$ cat src/rtl/restoring_divider.sv
// Sequential signed divider: 32-bit dividend / 16-bit divisor -> 16-bit
// quotient (truncated toward zero) and 16-bit remainder (sign of dividend).
// Radix-2 restoring iteration on magnitudes, one quotient bit per cycle,
// with a start/done pulse handshake matching the Karatsuba multiplier.
module restoring_divider (
    input  logic        clk,
    input  logic        reset,
    input  logic        start,
    input  logic [31:0] dividend,
    input  logic [15:0] divisor,
    output logic [15:0] quotient,
    output logic [15:0] remainder,
    output logic        done,
    output logic        div_by_zero,
    output logic        overflow
);

    typedef enum logic [1:0] {
        IDLE,
        BUSY,
        FINISH
    } state_t;

    state_t      r_state;
    state_t      w_next;

    // Working registers for the operation in flight
    logic [31:0] r_wq;        // shifts out dividend bits, shifts in quotient bits
    logic [15:0] r_dvs;       // divisor magnitude (0x8000 represents 32768)
    logic [16:0] r_prem;      // partial remainder
    logic [5:0]  r_cnt;       // iteration counter
    logic        r_qsign;
    logic        r_rsign;
    logic [15:0] r_dvd_lo;    // raw dividend low half, reported on divide by zero

    // Magnitudes: the two's-complement negate read as unsigned is exact even
    // for -2^31 and -32768, so no extra sign bit needs to be carried.
    logic [31:0] w_dvd_mag;
    logic [15:0] w_dvs_mag;

    // One restoring step
    logic [16:0] w_shift;
    logic [17:0] w_trial;

    // Result shaping
    logic        w_ovf;
    logic        w_dz;

    // Operand magnitudes for the accepting edge
    always_comb begin
        w_dvd_mag = dividend[31] ? (32'd0 - dividend) : dividend;
        w_dvs_mag = divisor[15]  ? (16'd0 - divisor)  : divisor;
    end

    // Shift the next dividend bit into the partial remainder and trial-subtract
    always_comb begin
        w_shift = {r_prem[15:0], r_wq[31]};
        w_trial = {1'b0, w_shift} - {2'b00, r_dvs};
    end

    // Exception classification of the finished operation
    always_comb begin
        w_dz  = (r_dvs == 16'd0);
        w_ovf = r_qsign ? (r_wq > 32'd32768) : (r_wq > 32'd32767);
    end

    // State register
    always_ff @(posedge clk or posedge reset) begin
        if (reset) begin
            r_state <= IDLE;
        end else begin
            r_state <= w_next;
        end
    end

    // Next-state logic
    always_comb begin
        w_next = r_state;
        case (r_state)
            IDLE: begin
                if (start) begin
                    w_next = (divisor == 16'd0) ? FINISH : BUSY;
                end
            end
            BUSY: begin
                if (r_cnt == 6'd31) begin
                    w_next = FINISH;
                end
            end
            FINISH: begin
                w_next = IDLE;
            end
            default: begin
                w_next = IDLE;
            end
        endcase
    end

    // Operand capture in IDLE and one restoring iteration per BUSY cycle
    always_ff @(posedge clk or posedge reset) begin
        if (reset) begin
            r_wq     <= '0;
            r_dvs    <= '0;
            r_prem   <= '0;
            r_cnt    <= '0;
            r_qsign  <= 1'b0;
            r_rsign  <= 1'b0;
            r_dvd_lo <= '0;
        end else begin
            case (r_state)
                IDLE: begin
                    if (start) begin
                        r_wq     <= w_dvd_mag;
                        r_dvs    <= w_dvs_mag;
                        r_prem   <= '0;
                        r_cnt    <= '0;
                        r_qsign  <= dividend[31] ^ divisor[15];
                        r_rsign  <= dividend[31];
                        r_dvd_lo <= dividend[15:0];
                    end
                end
                BUSY: begin
                    if (w_trial[17]) begin
                        // Negative trial: restore (keep the shifted value), bit 0
                        r_prem <= w_shift;
                        r_wq   <= {r_wq[30:0], 1'b0};
                    end else begin
                        r_prem <= w_trial[16:0];
                        r_wq   <= {r_wq[30:0], 1'b1};
                    end
                    r_cnt <= r_cnt + 6'd1;
                end
                default: begin
                end
            endcase
        end
    end

    // Result registers and the one-cycle done pulse
    always_ff @(posedge clk or posedge reset) begin
        if (reset) begin
            quotient    <= '0;
            remainder   <= '0;
            done        <= 1'b0;
            div_by_zero <= 1'b0;
            overflow    <= 1'b0;
        end else begin
            done <= (r_state == FINISH);
            if (r_state == FINISH) begin
                if (w_dz) begin
                    div_by_zero <= 1'b1;
                    overflow    <= 1'b0;
                    quotient    <= '1;
                    remainder   <= r_dvd_lo;
                end else if (w_ovf) begin
                    div_by_zero <= 1'b0;
                    overflow    <= 1'b1;
                    quotient    <= r_qsign ? 16'h8000 : 16'h7FFF;
                    remainder   <= '0;
                end else begin
                    div_by_zero <= 1'b0;
                    overflow    <= 1'b0;
                    quotient    <= r_qsign ? (16'd0 - r_wq[15:0]) : r_wq[15:0];
                    remainder   <= r_rsign ? 16'(17'd0 - r_prem) : r_prem[15:0];
                end
            end
        end
    end

endmodule
$ cat config.mk
export PLATFORM = asap7
export DESIGN_NAME = restoring_divider
export DESIGN_NICKNAME = d
export VERILOG_FILES = /design/src/rtl/restoring_divider.sv
export SDC_FILE = /design/constraint.sdc
export NUM_CORES = 1
export LEC_CHECK = 0
export ABC_AREA = 0
export BUFFER_PORTS_ARGS = -buffer_cell BUFx4_ASAP7_75t_R
export CAP_MARGIN = 20
export CELL_PAD_IN_SITES_DETAIL_PLACEMENT = 1
export CELL_PAD_IN_SITES_GLOBAL_PLACEMENT = 2
export CORE_UTILIZATION = 35
export CORNER = WC
export DETAILED_ROUTE_END_ITERATION = 8
export GPL_TIMING_DRIVEN = 0
export PLACE_DENSITY = 0.68
export SLEW_MARGIN = 25
export SYNTH_ARGS = -nofsm -noshare
export SYNTH_HDL_FRONTEND = slang
export SYNTH_SLANG_ARGS = --single-unit
$ cat constraint.sdc
# times in ps, capacitances in fF
create_clock -name clk -period 810 [get_ports clk]
set_clock_uncertainty 20 [all_clocks]
set_input_delay 81 -clock clk [delete_from_list [all_inputs] [get_ports clk]]
set_output_delay 81 -clock clk [all_outputs]
set_load 0.5 [all_outputs]
==> out/summary.txt, run 1 <==
Diode count: 0
Core box area: 358 µm²
Avg WL per Cell: 2.49 µm
Clock power frac: 14.4%
Critical Path AT: 735 ps
Net Sw Frac: 37.0%
Post-synthesis async set-or-reset flop share: 100%
Die area: 441 µm²
Clk sinks: 125
Top-area cell type share of the netlist area: 37.5%
Gr usage total: 9.18%
RePlAce Congestion: 0.571
Core Util, Final: 42.8%
Reg power frac: 29.4%
Number of nets in the layout: 1211
Status: complete, no violations
Vias in the first global route: 8660
Largest area contributor in the netlist: DFFASRHQNx1
Number of max-cap violations: 0
WL final: 3.27 mm
First-pass GRT wire length: 4.93 mm
Congestion Overflow GR: 0
Fmax: 1500 MHz
DIE HEIGHT: 21.0 µm
Row cnt: 70
Pre-antenna DRT Iters: 4
Sw Pwr: 0.404 mW
Clock Pin Slew Worst Setup and Hold Paths: 23 ps
IO Port Bufs: 82
CTS tree: built
Fin area: 153 µm²
DRC viols: 0
Post-CTS sizing: 0
Post-synth top cells: DFFASRHQNx1, XNOR2x2, INVx1
Share of total power in combinational logic: 56.2%
Fin crit share: 82.1%
Slew margin rel.: 61.9%
Largest net degree at the start of global routing: 29
Internal Pwr Total: 0.685 mW
Clock Path Buffers: 2
Peak supply drop: 2.11 mV
Pleak: 1490 nW
Post-DP Area: 146 µm²
Max-slew violations: 0
Peak fanout along the critical path: 10
Placed cells: 1247
Top_reg_cell synth: DFFASRHQNx1
Worst Tran Pin Value: 122 ps
Syn Area/Cell: 0.141 µm²
DP HPWL: 2.55 mm
Final std cells w/o fill: 1311
Most numerous cell in the Yosys netlist: DFFASRHQNx1
Worst-Skew Late Latency: 127 ps
H-tree Lvls: 4
Setup CP Type: reg2reg
Final hold vios: 0
DIE WIDTH: 21.0 µm
Netlist cell types: 39
Top post-synthesis cells by area: DFFASRHQNx1, XNOR2x2, OA21x2, OAI21x1, BUFx2
Area Overhead vs Synth: 21.2%
Crit path from: r_wq[1]
Vias/cell: 7.28
P per Cell Area: 7110 nW/µm²
HP Start: dividend[19]
Hold Path Class: in2reg
Flops & latches, synth: 125
CP Capture Type: flop
Startpoint types: flop
# IOs: 86
Final ANT Viol Nets: 0
Unrepaired setup endpoints after global routing: false
Vias: 9542
Proportion of layout cells with a drive suffix above 1: 41.3%
Seq/Total Area, Yosys: 37.5%
Mapped Area: 126 µm²
Final-report setup violation count: 0
Total CTS buffers: 17
Worst R2R Start: r_wq[1]
Filler cell count: 2260
Initial DRC count: 214
Mapped Cells: 897
CTS root buf: BUFx4
Required @ worst endpoint: 880 ps
Initial Util: 35.3%
Synth Warn #: 1
Final min period: 665 ps
-- worst max-delay path, stage by stage (launching register included) --
cell         delay (ps)
DFFASRHQNx1         126
AND5x1               86
AND3x1               68
AND4x1               67
AND3x1               48
OAI21x1              28
BUFx2                55
OR3x1                51
OA211x2              57
AOI21x1              19
-- layout by cell type, fill, tap and decap left out, types with 5 or more instances in the layout --
master	instances
BUFx3	5
OA21x2	79
OA211x2	22
AND2x2	38
OR3x1	48
BUFx2	101
AO22x1	11
OR4x1	11
AND4x1	10
NAND2x1	43
AOI22x1	6
NOR2x1	12
OR2x2	20
AOI21x1	28
BUFx10	19
AOI211x1	5
BUFx4	83
AND3x1	27
AO21x1	39
AND5x1	6
MAJx2	7
OAI21x1	54
XOR2x2	10
INVx1	79
OR5x1	6
DFFASRHQNx1	125
AO221x1	22
XNOR2x2	81
TIEHIx1	125
AO32x1	23
-- worst paths after layout --
kind	slack, ps	endpoint	cells past startpoint
max	145	remainder[8]	9
min	10	r_wq[19]	4
max reg2reg	145	remainder[8]	9
min reg2reg	63	remainder[13]	1
max in group asynchronous	594	r_dvs[12]	6
min in group asynchronous	19	quotient[1]	4
-- what timing repair did --
action	4_1_cts	5_1_grt
endpoints found under the hold margin	45	2
hold buffers	31	2
setup buffers	0	0
-- routing by layer --
metal | global-route usage (%) | up-vias | wire length, µm
M1 | - | 3538 | -
M2 | 22.4 | 5596 | 1430
M3 | 18.4 | 355 | 1600
M4 | 1.86 | 53 | 170
M5 | 2.08 | 0 | 64
M6 | 0 | 0 | 0
M7 | 0 | - | 0
-- cell type report --
cell class / count / area [µm²] / area share [%]
Inverter: 80 / 3.54 / 2.31
Tap cell: 140 / 4.08 / 2.66
Timing Repair Buffer: 119 / 12.1 / 7.87
Clock inverter: 3 / 0.248 / 0.162
Buffer: 71 / 5.34 / 3.48
Multi-Input combinational cell: 620 / 70.2 / 45.8
Clock buffer: 28 / 4.97 / 3.24
Tie cell: 125 / 5.47 / 3.57
Sequential cell: 125 / 47.4 / 30.9
-- metrics by stage --
| stage | setup slack (ps) | setup TNS [ps] | total power [mW] | hold WS, ps |
|---|---|---|---|---|
| floorplan | 116 | 0 | 0.813 | 60.5 |
| global placement | -136 | -15746 | 0.932 | 63.4 |
| detailed placement | 149 | 0 | 0.935 | 64.1 |
| CTS | 145 | 0 | 1.10 | 0.445 |
| global route | 122 | 0 | 1.13 | 0.754 |
| finish | 145 | 0 | 1.09 | 9.93 |
-- logic make-up (layout without fill, tap and decap cells) --
family / Yosys count / in the layout / share of synthesized area [%]
xor+xnor: 94 / 94 / 12.0
simple gates: 225 / 225 / 16.3
flops: 125 / 125 / 37.5
compound gates: 293 / 293 / 26.4
fa+ha+maj: 8 / 8 / 0.888
buf+inv: 151 / 301 / 6.99
other cells: 1 / 125 / 0.0346
-- registers in the layout, summed over array words and instances, names as in the netlist, 2 cells and up --
name       flops
r_cnt          6
r_wq          32
remainder     16
r_dvs         16
r_dvd_lo      16
r_prem        16
r_state        2
quotient      16
-- power by group through the flow --
stage	sequential (mW)	clock, mW	combinational [mW]
5_1_grt	0.327	0.164	0.644
3_3_place_gp	0.325	0	0.607
6_report	0.320	0.157	0.613
3_5_place_dp	0.324	0	0.612
4_1_cts	0.321	0.159	0.616
2_1_floorplan	0.311	0	0.502
Note: power is estimated with default switching activity, not from simulation.
==> inputs of run 2 (changes only) <==
- PLACE_DENSITY: 0.68 -> 0.71
- clock period: 810 -> 600 ps (I/O delays scaled with it)
==> run 2 against run 1 <==
  * Clock-buffer cell count stayed put
  * Clock power is 37% higher
  * Flip-flop and latch count stayed put
  * Critical path depth is 1 higher
  * Hold slack worse by 0.67 ps
  * Fmax is 13% higher
  * Critical path type unchanged
  * Largest power group unchanged
==> out/summary.txt, run 2 (synthesized netlist as in run 1, its figures left out) <==
Status: complete, no violations
# IOs: 86 (unchanged)
Initial DRC count: 199 (-7.0%)
Hold Path Class: in2reg
Fin crit share: 97.9% (+16 points)
Total CTS buffers: 17 (unchanged)
Vias/cell: 7.00 (-3.8%)
DIE HEIGHT: 21.0 µm (unchanged)
Die area: 441 µm² (unchanged)
Internal Pwr Total: 0.964 mW (+41%)
Pre-antenna DRT Iters: 4 (unchanged)
Clk sinks: 125 (unchanged)
Largest net degree at the start of global routing: 43 (+48%)
Max-slew violations: 0 (unchanged)
Initial Util: 35.3% (unchanged)
Row cnt: 70 (unchanged)
Max FFs per register: 32 (unchanged)
Congestion Overflow GR: 0 (unchanged)
CP Cell Sequence: XNOR2x2 -> AND2x2 -> AO32x1 -> OR3x1 -> AND3x4 -> NOR2x2 -> BUFx6f -> OR3x1 -> AO32x1 -> BUFx2
Proportion of layout cells with a drive suffix above 1: 46.1% (+4.8 points)
CP max stage delay: 117 ps (-9 ps)
Clock Path Buffers: 2 (unchanged)
Area Overhead vs Synth: 27.1%
Worst-Skew Late Latency: 126 ps (about the same)
CP Capture Type: flop
Clock power frac: 14.1% (-0.3 points)
Final hold vios: 0 (unchanged)
Core box area: 358 µm² (unchanged)
Setup CP Type: reg2reg
Net Sw Frac: 36.6% (-0.45 points)
Avg WL per Cell: 2.39 µm (-4.1%)
DP HPWL: 2.52 mm (-1.4%)
Vias: 9742 (+2.1%)
Slew margin rel.: 54.0% (-7.8 points)
Crit path from: r_prem[4]
Min Hold Slack: 9.25 ps (-0.672 ps)
Pleak: 1610 nW (+8.0%)
Peak supply drop: 2.42 mV (+14%)
Number of nets in the layout: 1293 (+6.8%)
P per Cell Area: 9470 nW/µm² (+33%)
Final std cells w/o fill: 1392 (+6.2%)
Vias in the first global route: 8994 (+3.9%)
DIE WIDTH: 21.0 µm (unchanged)
CTS root buf: BUFx4
WL final: 3.33 mm (+1.9%)
Worst Tran Pin Value: 147 ps (+25.0 ps)
Commonest non-fill, non-tap cell in the layout: BUFx2
Final-report setup violation count: 0 (unchanged)
Final min period: 588 ps (-77.4 ps)
Diode count: 0 (unchanged)
IO Port Bufs: 82 (unchanged)
Number of max-cap violations: 0 (unchanged)
Power Total: 1.52 mW (+40%)
RePlAce Congestion: 0.573 (+0.39%)
Worst R2R Start: r_prem[4]
Peak fanout along the critical path: 7 (-3)
DRC viols: 0 (unchanged)
Placed cells: 1246 (-0.080%)
Reg power frac: 27.8% (-1.6 points)
CTS tree: built
HP Start: dividend[24]
Gr usage total: 9.24% (+0.065 points)
Clock Pin Slew Worst Setup and Hold Paths: 22 ps (-2 ps)
Startpoint types: flop
Fin Setup TNS: 0 ps (unchanged)
H-tree Lvls: 4 (unchanged)
Crit-path leading delay family: simple AND/OR/NAND/NOR gates
Critical Path AT: 659 ps (-76 ps)
CP max stage cell: DFFASRHQNx1
Filler cell count: 2329 (+3.1%)
Share of total power in combinational logic: 58.0% (+1.8 points)
First-pass GRT wire length: 5.01 mm (+1.5%)
Required @ worst endpoint: 672 ps (-208 ps)
CP bufs+invs: 2 (+1)
Fmax: 1700 MHz (+13%)
Most frequent cells in the layout: BUFx2, DFFASRHQNx1, TIEHIx1
Reg with most FFs: r_wq
Sw Pwr: 0.557 mW (+38%)
Final ANT Viol Nets: 0 (unchanged)
## run 2: cell count changes in the layout (fill, tap and decap cells not counted), moves of 3 or more
cell    delta
AND5x1     -3
INVx1      -6
BUFx2     +70
AND5x2     +3
INVx2      +6
BUFx6f     +9
BUFx3      +3
BUFx10     +3
## run 2: power by group through the flow
stage | logic (mW) | registers (mW) | clock network, mW
floorplan | 0.677 | 0.419 | 0
global placement | 0.818 | 0.437 | 0
detailed placement | 0.825 | 0.437 | 0
CTS | 0.867 | 0.424 | 0.218
global route | 0.927 | 0.432 | 0.225
finish | 0.883 | 0.424 | 0.215
## run 2: metal layers
| metal | vias up | wire length (µm) | GRT usage (%) |
|---|---|---|---|
| M1 | 3699 | - | - |
| M2 | 5652 | 1400 | 21.6 |
| M3 | 338 | 1680 | 19.4 |
| M4 | 53 | 182 | 1.94 |
| M5 | 0 | 62 | 1.97 |
| M6 | 0 | 0 | 0 |
| M7 | - | 0 | 0 |
## run 2: final cells by class
class                           instances  area (µm²)  area share, %
Buffer                                 69        5.83           3.63
Clock inverter                          2       0.175          0.109
Timing Repair Buffer                  203        18.0           11.2
Inverter                               80        3.66           2.28
Tap cell                              140        4.08           2.54
Clock buffer                           28        5.16           3.21
Tie cell                              125        5.47           3.40
Multi-Input combinational cell        620        71.0           44.2
Sequential cell                       125        47.4           29.5
## run 2: worst reg2reg max path, stage by stage, from the launching register on
cell,delay [ps]
DFFASRHQNx1,117
XNOR2x2,70
AND2x2,30
AO32x1,53
OR3x1,55
AND3x4,51
NOR2x2,34
BUFx6f,39
OR3x1,25
AO32x1,34
BUFx2,28
## run 2: repair_timing
| action | CTS | global route |
|---|---|---|
| endpoints found under the hold margin | 145 | 3 |
| hold buffers | 77 | 3 |
| endpoints found under the setup margin | 41 | 31 |
| pin swaps | 2 | 10 |
| gates resized for setup | 21 | 18 |
| cloned | 0 | 2 |
| setup buffers | 21 | 15 |
## run 2: path summary, 6_finish.rpt
check                                end  depth (start not counted)  slack, ps
max                            r_prem[6]                         10         12
min                             r_wq[24]                          4          9
max reg2reg                    r_prem[6]                         10         12
min reg2reg                remainder[13]                          1         63
max in group asynchronous      r_dvs[14]                          6        438
min in group asynchronous    quotient[4]                          5         21
## run 2: stage by stage
step / worst slack, ps / cell area, µm² / utilization (%)
floorplan: 7.55 / 132 / -
global placement: -46.7 / 144 / 40.3
detailed placement: -47.7 / 145 / 40.6
CTS: -4.46 / 159 / 44.3
global route: -0.659 / 161 / 44.9
finish: 12.5 / 161 / 44.9
==> inputs of run 3 (changes only) <==
- CORE_MARGIN: default -> 1
- RECOVER_POWER: default -> 50
==> run 3 against run 2 <==
  * Final cell count unchanged
  * Wire length increased by 0.15%
  * Setup slack improved by 0.22 ps
  * Clock-buffer cell count unchanged
  * First-iteration DRC count unchanged
  * Total power about the same
  * Die area unchanged
  * Sequential share of layout area increased by 0.15 points
  * Global-route usage unchanged
  * Largest cell class unchanged
  * Largest power group unchanged
==> out/summary.txt, run 3 (synthesized netlist as in run 1, its figures left out) <==
RePlAce Congestion: 0.573 (unchanged)
Most frequent cells in the layout: BUFx2, DFFASRHQNx1, TIEHIx1
Critical Path AT: 659 ps (about the same)
Min Hold Slack: 9.34 ps (+0.0884 ps)
Clock Path Buffers: 2 (unchanged)
Final hold vios: 0 (unchanged)
Fmax: 1700 MHz (about the same)
Initial DRC count: 199 (unchanged)
Startpoint types: flop
Row cnt: 70 (unchanged)
Area Overhead vs Synth: 26.5%
Clock power frac: 14.1% (about the same)
Required @ worst endpoint: 672 ps (about the same)
First-pass GRT wire length: 5.01 mm (unchanged)
Core box area: 358 µm² (unchanged)
Total CTS buffers: 17 (unchanged)
DIE WIDTH: 21.0 µm (unchanged)
Diode count: 0 (unchanged)
Internal Pwr Total: 0.963 mW (-0.10%)
IO Port Bufs: 82 (unchanged)
Fin crit share: 97.9% (about the same)
Worst Tran Pin Value: 296 ps (+149 ps)
Pleak: 1590 nW (-1.3%)
DRC viols: 0 (unchanged)
M3 wire len: 1.69 mm (+0.18%)
Share of total power in combinational logic: 58.0% (about the same)
Hold Path Class: in2reg
Final-report setup violation count: 0 (unchanged)
Congestion Overflow GR: 0 (unchanged)
P per Cell Area: 9510 nW/µm² (+0.45%)
WL final: 3.33 mm (+0.15%)
CTS tree: built
Peak fanout along the critical path: 7 (unchanged)
Setup CP Type: reg2reg
DIE HEIGHT: 21.0 µm (unchanged)
CP Capture Type: flop
Clk sinks: 125 (unchanged)
Worst-Skew Late Latency: 126 ps (about the same)
DP HPWL: 2.52 mm (unchanged)
# IOs: 86 (unchanged)
Reg with most FFs: r_wq
M2 wire length: 1.40 mm (-0.36%)
Vias in the first global route: 8994 (unchanged)
Reg power frac: 27.9% (about the same)
Number of max-cap violations: 0 (unchanged)
Pre-antenna DRT Iters: 4 (unchanged)
Final ANT Viol Nets: 0 (unchanged)
Sw Pwr: 0.557 mW (about the same)
Vias: 9779 (+0.38%)
Max-slew violations: 0 (unchanged)
H-tree Lvls: 4 (unchanged)
Status: complete, no violations
Slew margin rel.: 7.40% (-47 points)
Final std cells w/o fill: 1392 (unchanged)
Vias/cell: 7.03 (+0.38%)
Number of nets in the layout: 1293 (unchanged)
Peak supply drop: 2.42 mV (+0.23%)
Net Sw Frac: 36.6% (about the same)
Largest net degree at the start of global routing: 43 (unchanged)
Die area: 441 µm² (unchanged)
Max FFs per register: 32 (unchanged)
Initial Util: 35.3% (unchanged)
Placed cells: 1246 (unchanged)
CTS root buf: BUFx4
Routed wl M4: 188 µm (+3.3%)
Commonest non-fill, non-tap cell in the layout: BUFx2
Filler cell count: 2336 (+0.30%)
Clock Pin Slew Worst Setup and Hold Paths: 21 ps (about the same)
Power Total: 1.52 mW (about the same)
Proportion of layout cells with a drive suffix above 1: 46.0% (-0.080 points)
Final min period: 587 ps (-0.217 ps)
Avg WL per Cell: 2.40 µm (+0.15%)
Gr usage total: 9.24% (unchanged)
==> run 3: cell types whose count changed in the layout (fill, tap and decap cells not counted) <==
cell / before / now
INVx1: 73 / 74
BUFx16f: 3 / 0
INVx6: 1 / 0
BUFx2: 171 / 174
==> run 3: worst paths after layout <==
path,start,to,slack [ps],cells after the start
max in group asynchronous,reset,r_dvs[14],243,6
min in group asynchronous,reset,quotient[3],50,5
worst min register to register,remainder[8],remainder[8],63,1
worst max-delay path,r_prem[4],r_prem[6],13,10
worst max register to register,r_prem[4],r_prem[6],13,10
worst min-delay path,divisor[14],r_state[1],9,4
==> run 3: metal layers <==
metal  share of wire [%]  global-route usage (%)
M7                     0                       0
M6                     0                       0
M5                   1.9                    1.97
M4                   5.6                    1.94
M3                    51                    19.4
M2                    42                    21.6
==> run 3: power by group through the flow <==
| stage | registers [mW] | logic (mW) | clock network (mW) |
|---|---|---|---|
| 2_1_floorplan | 0.419 | 0.677 | 0 |
| 3_3_place_gp | 0.437 | 0.818 | 0 |
| 3_5_place_dp | 0.437 | 0.825 | 0 |
| 4_1_cts | 0.424 | 0.867 | 0.218 |
| 5_1_grt | 0.432 | 0.926 | 0.225 |
| 6_report | 0.424 | 0.882 | 0.215 |
==> run 3: layout make-up <==
class	count	area (µm²)	share of cell area (%)
buffer	69	5.83	3.65
timing repair buffer	203	17.2	10.8
inverter	80	3.59	2.24
tie	125	5.47	3.42
sequential	125	47.4	29.6
multi-input combinational	620	71.0	44.4
clock inverter	2	0.175	0.109
tap	140	4.08	2.55
clock buffer	28	5.16	3.23
==> run 3: critical path, cell delays in order, from the launching register on <==
cell         delay, ps
DFFASRHQNx1        117
XNOR2x2             70
AND2x2              30
AO32x1              53
OR3x1               54
AND3x4              51
NOR2x2              33
BUFx6f              39
OR3x1               24
AO32x1              34
BUFx2               28
==> run 3: metrics by stage <==
step	util, %	setup TNS, ps	worst slack (ps)	instance area (µm²)
2_1_floorplan	-	0	7.55	132
3_3_place_gp	40.3	-1671	-46.7	144
3_5_place_dp	40.6	-1689	-47.7	145
4_1_cts	44.3	-7.52	-4.46	159
5_1_grt	44.6	-0.659	-0.659	160
6_report	44.6	0	12.7	160
==> run 3: repair_timing <==
| item | CTS | global route |
|---|---|---|
| endpoints found under the setup margin | 41 | 31 |
| resized for setup | 21 | 18 |
| hold buffers | 77 | 3 |
| gates cloned | 0 | 2 |
| hold endpoints to repair | 145 | 3 |
| pin swaps | 2 | 10 |
| setup buffers | 21 | 15 |
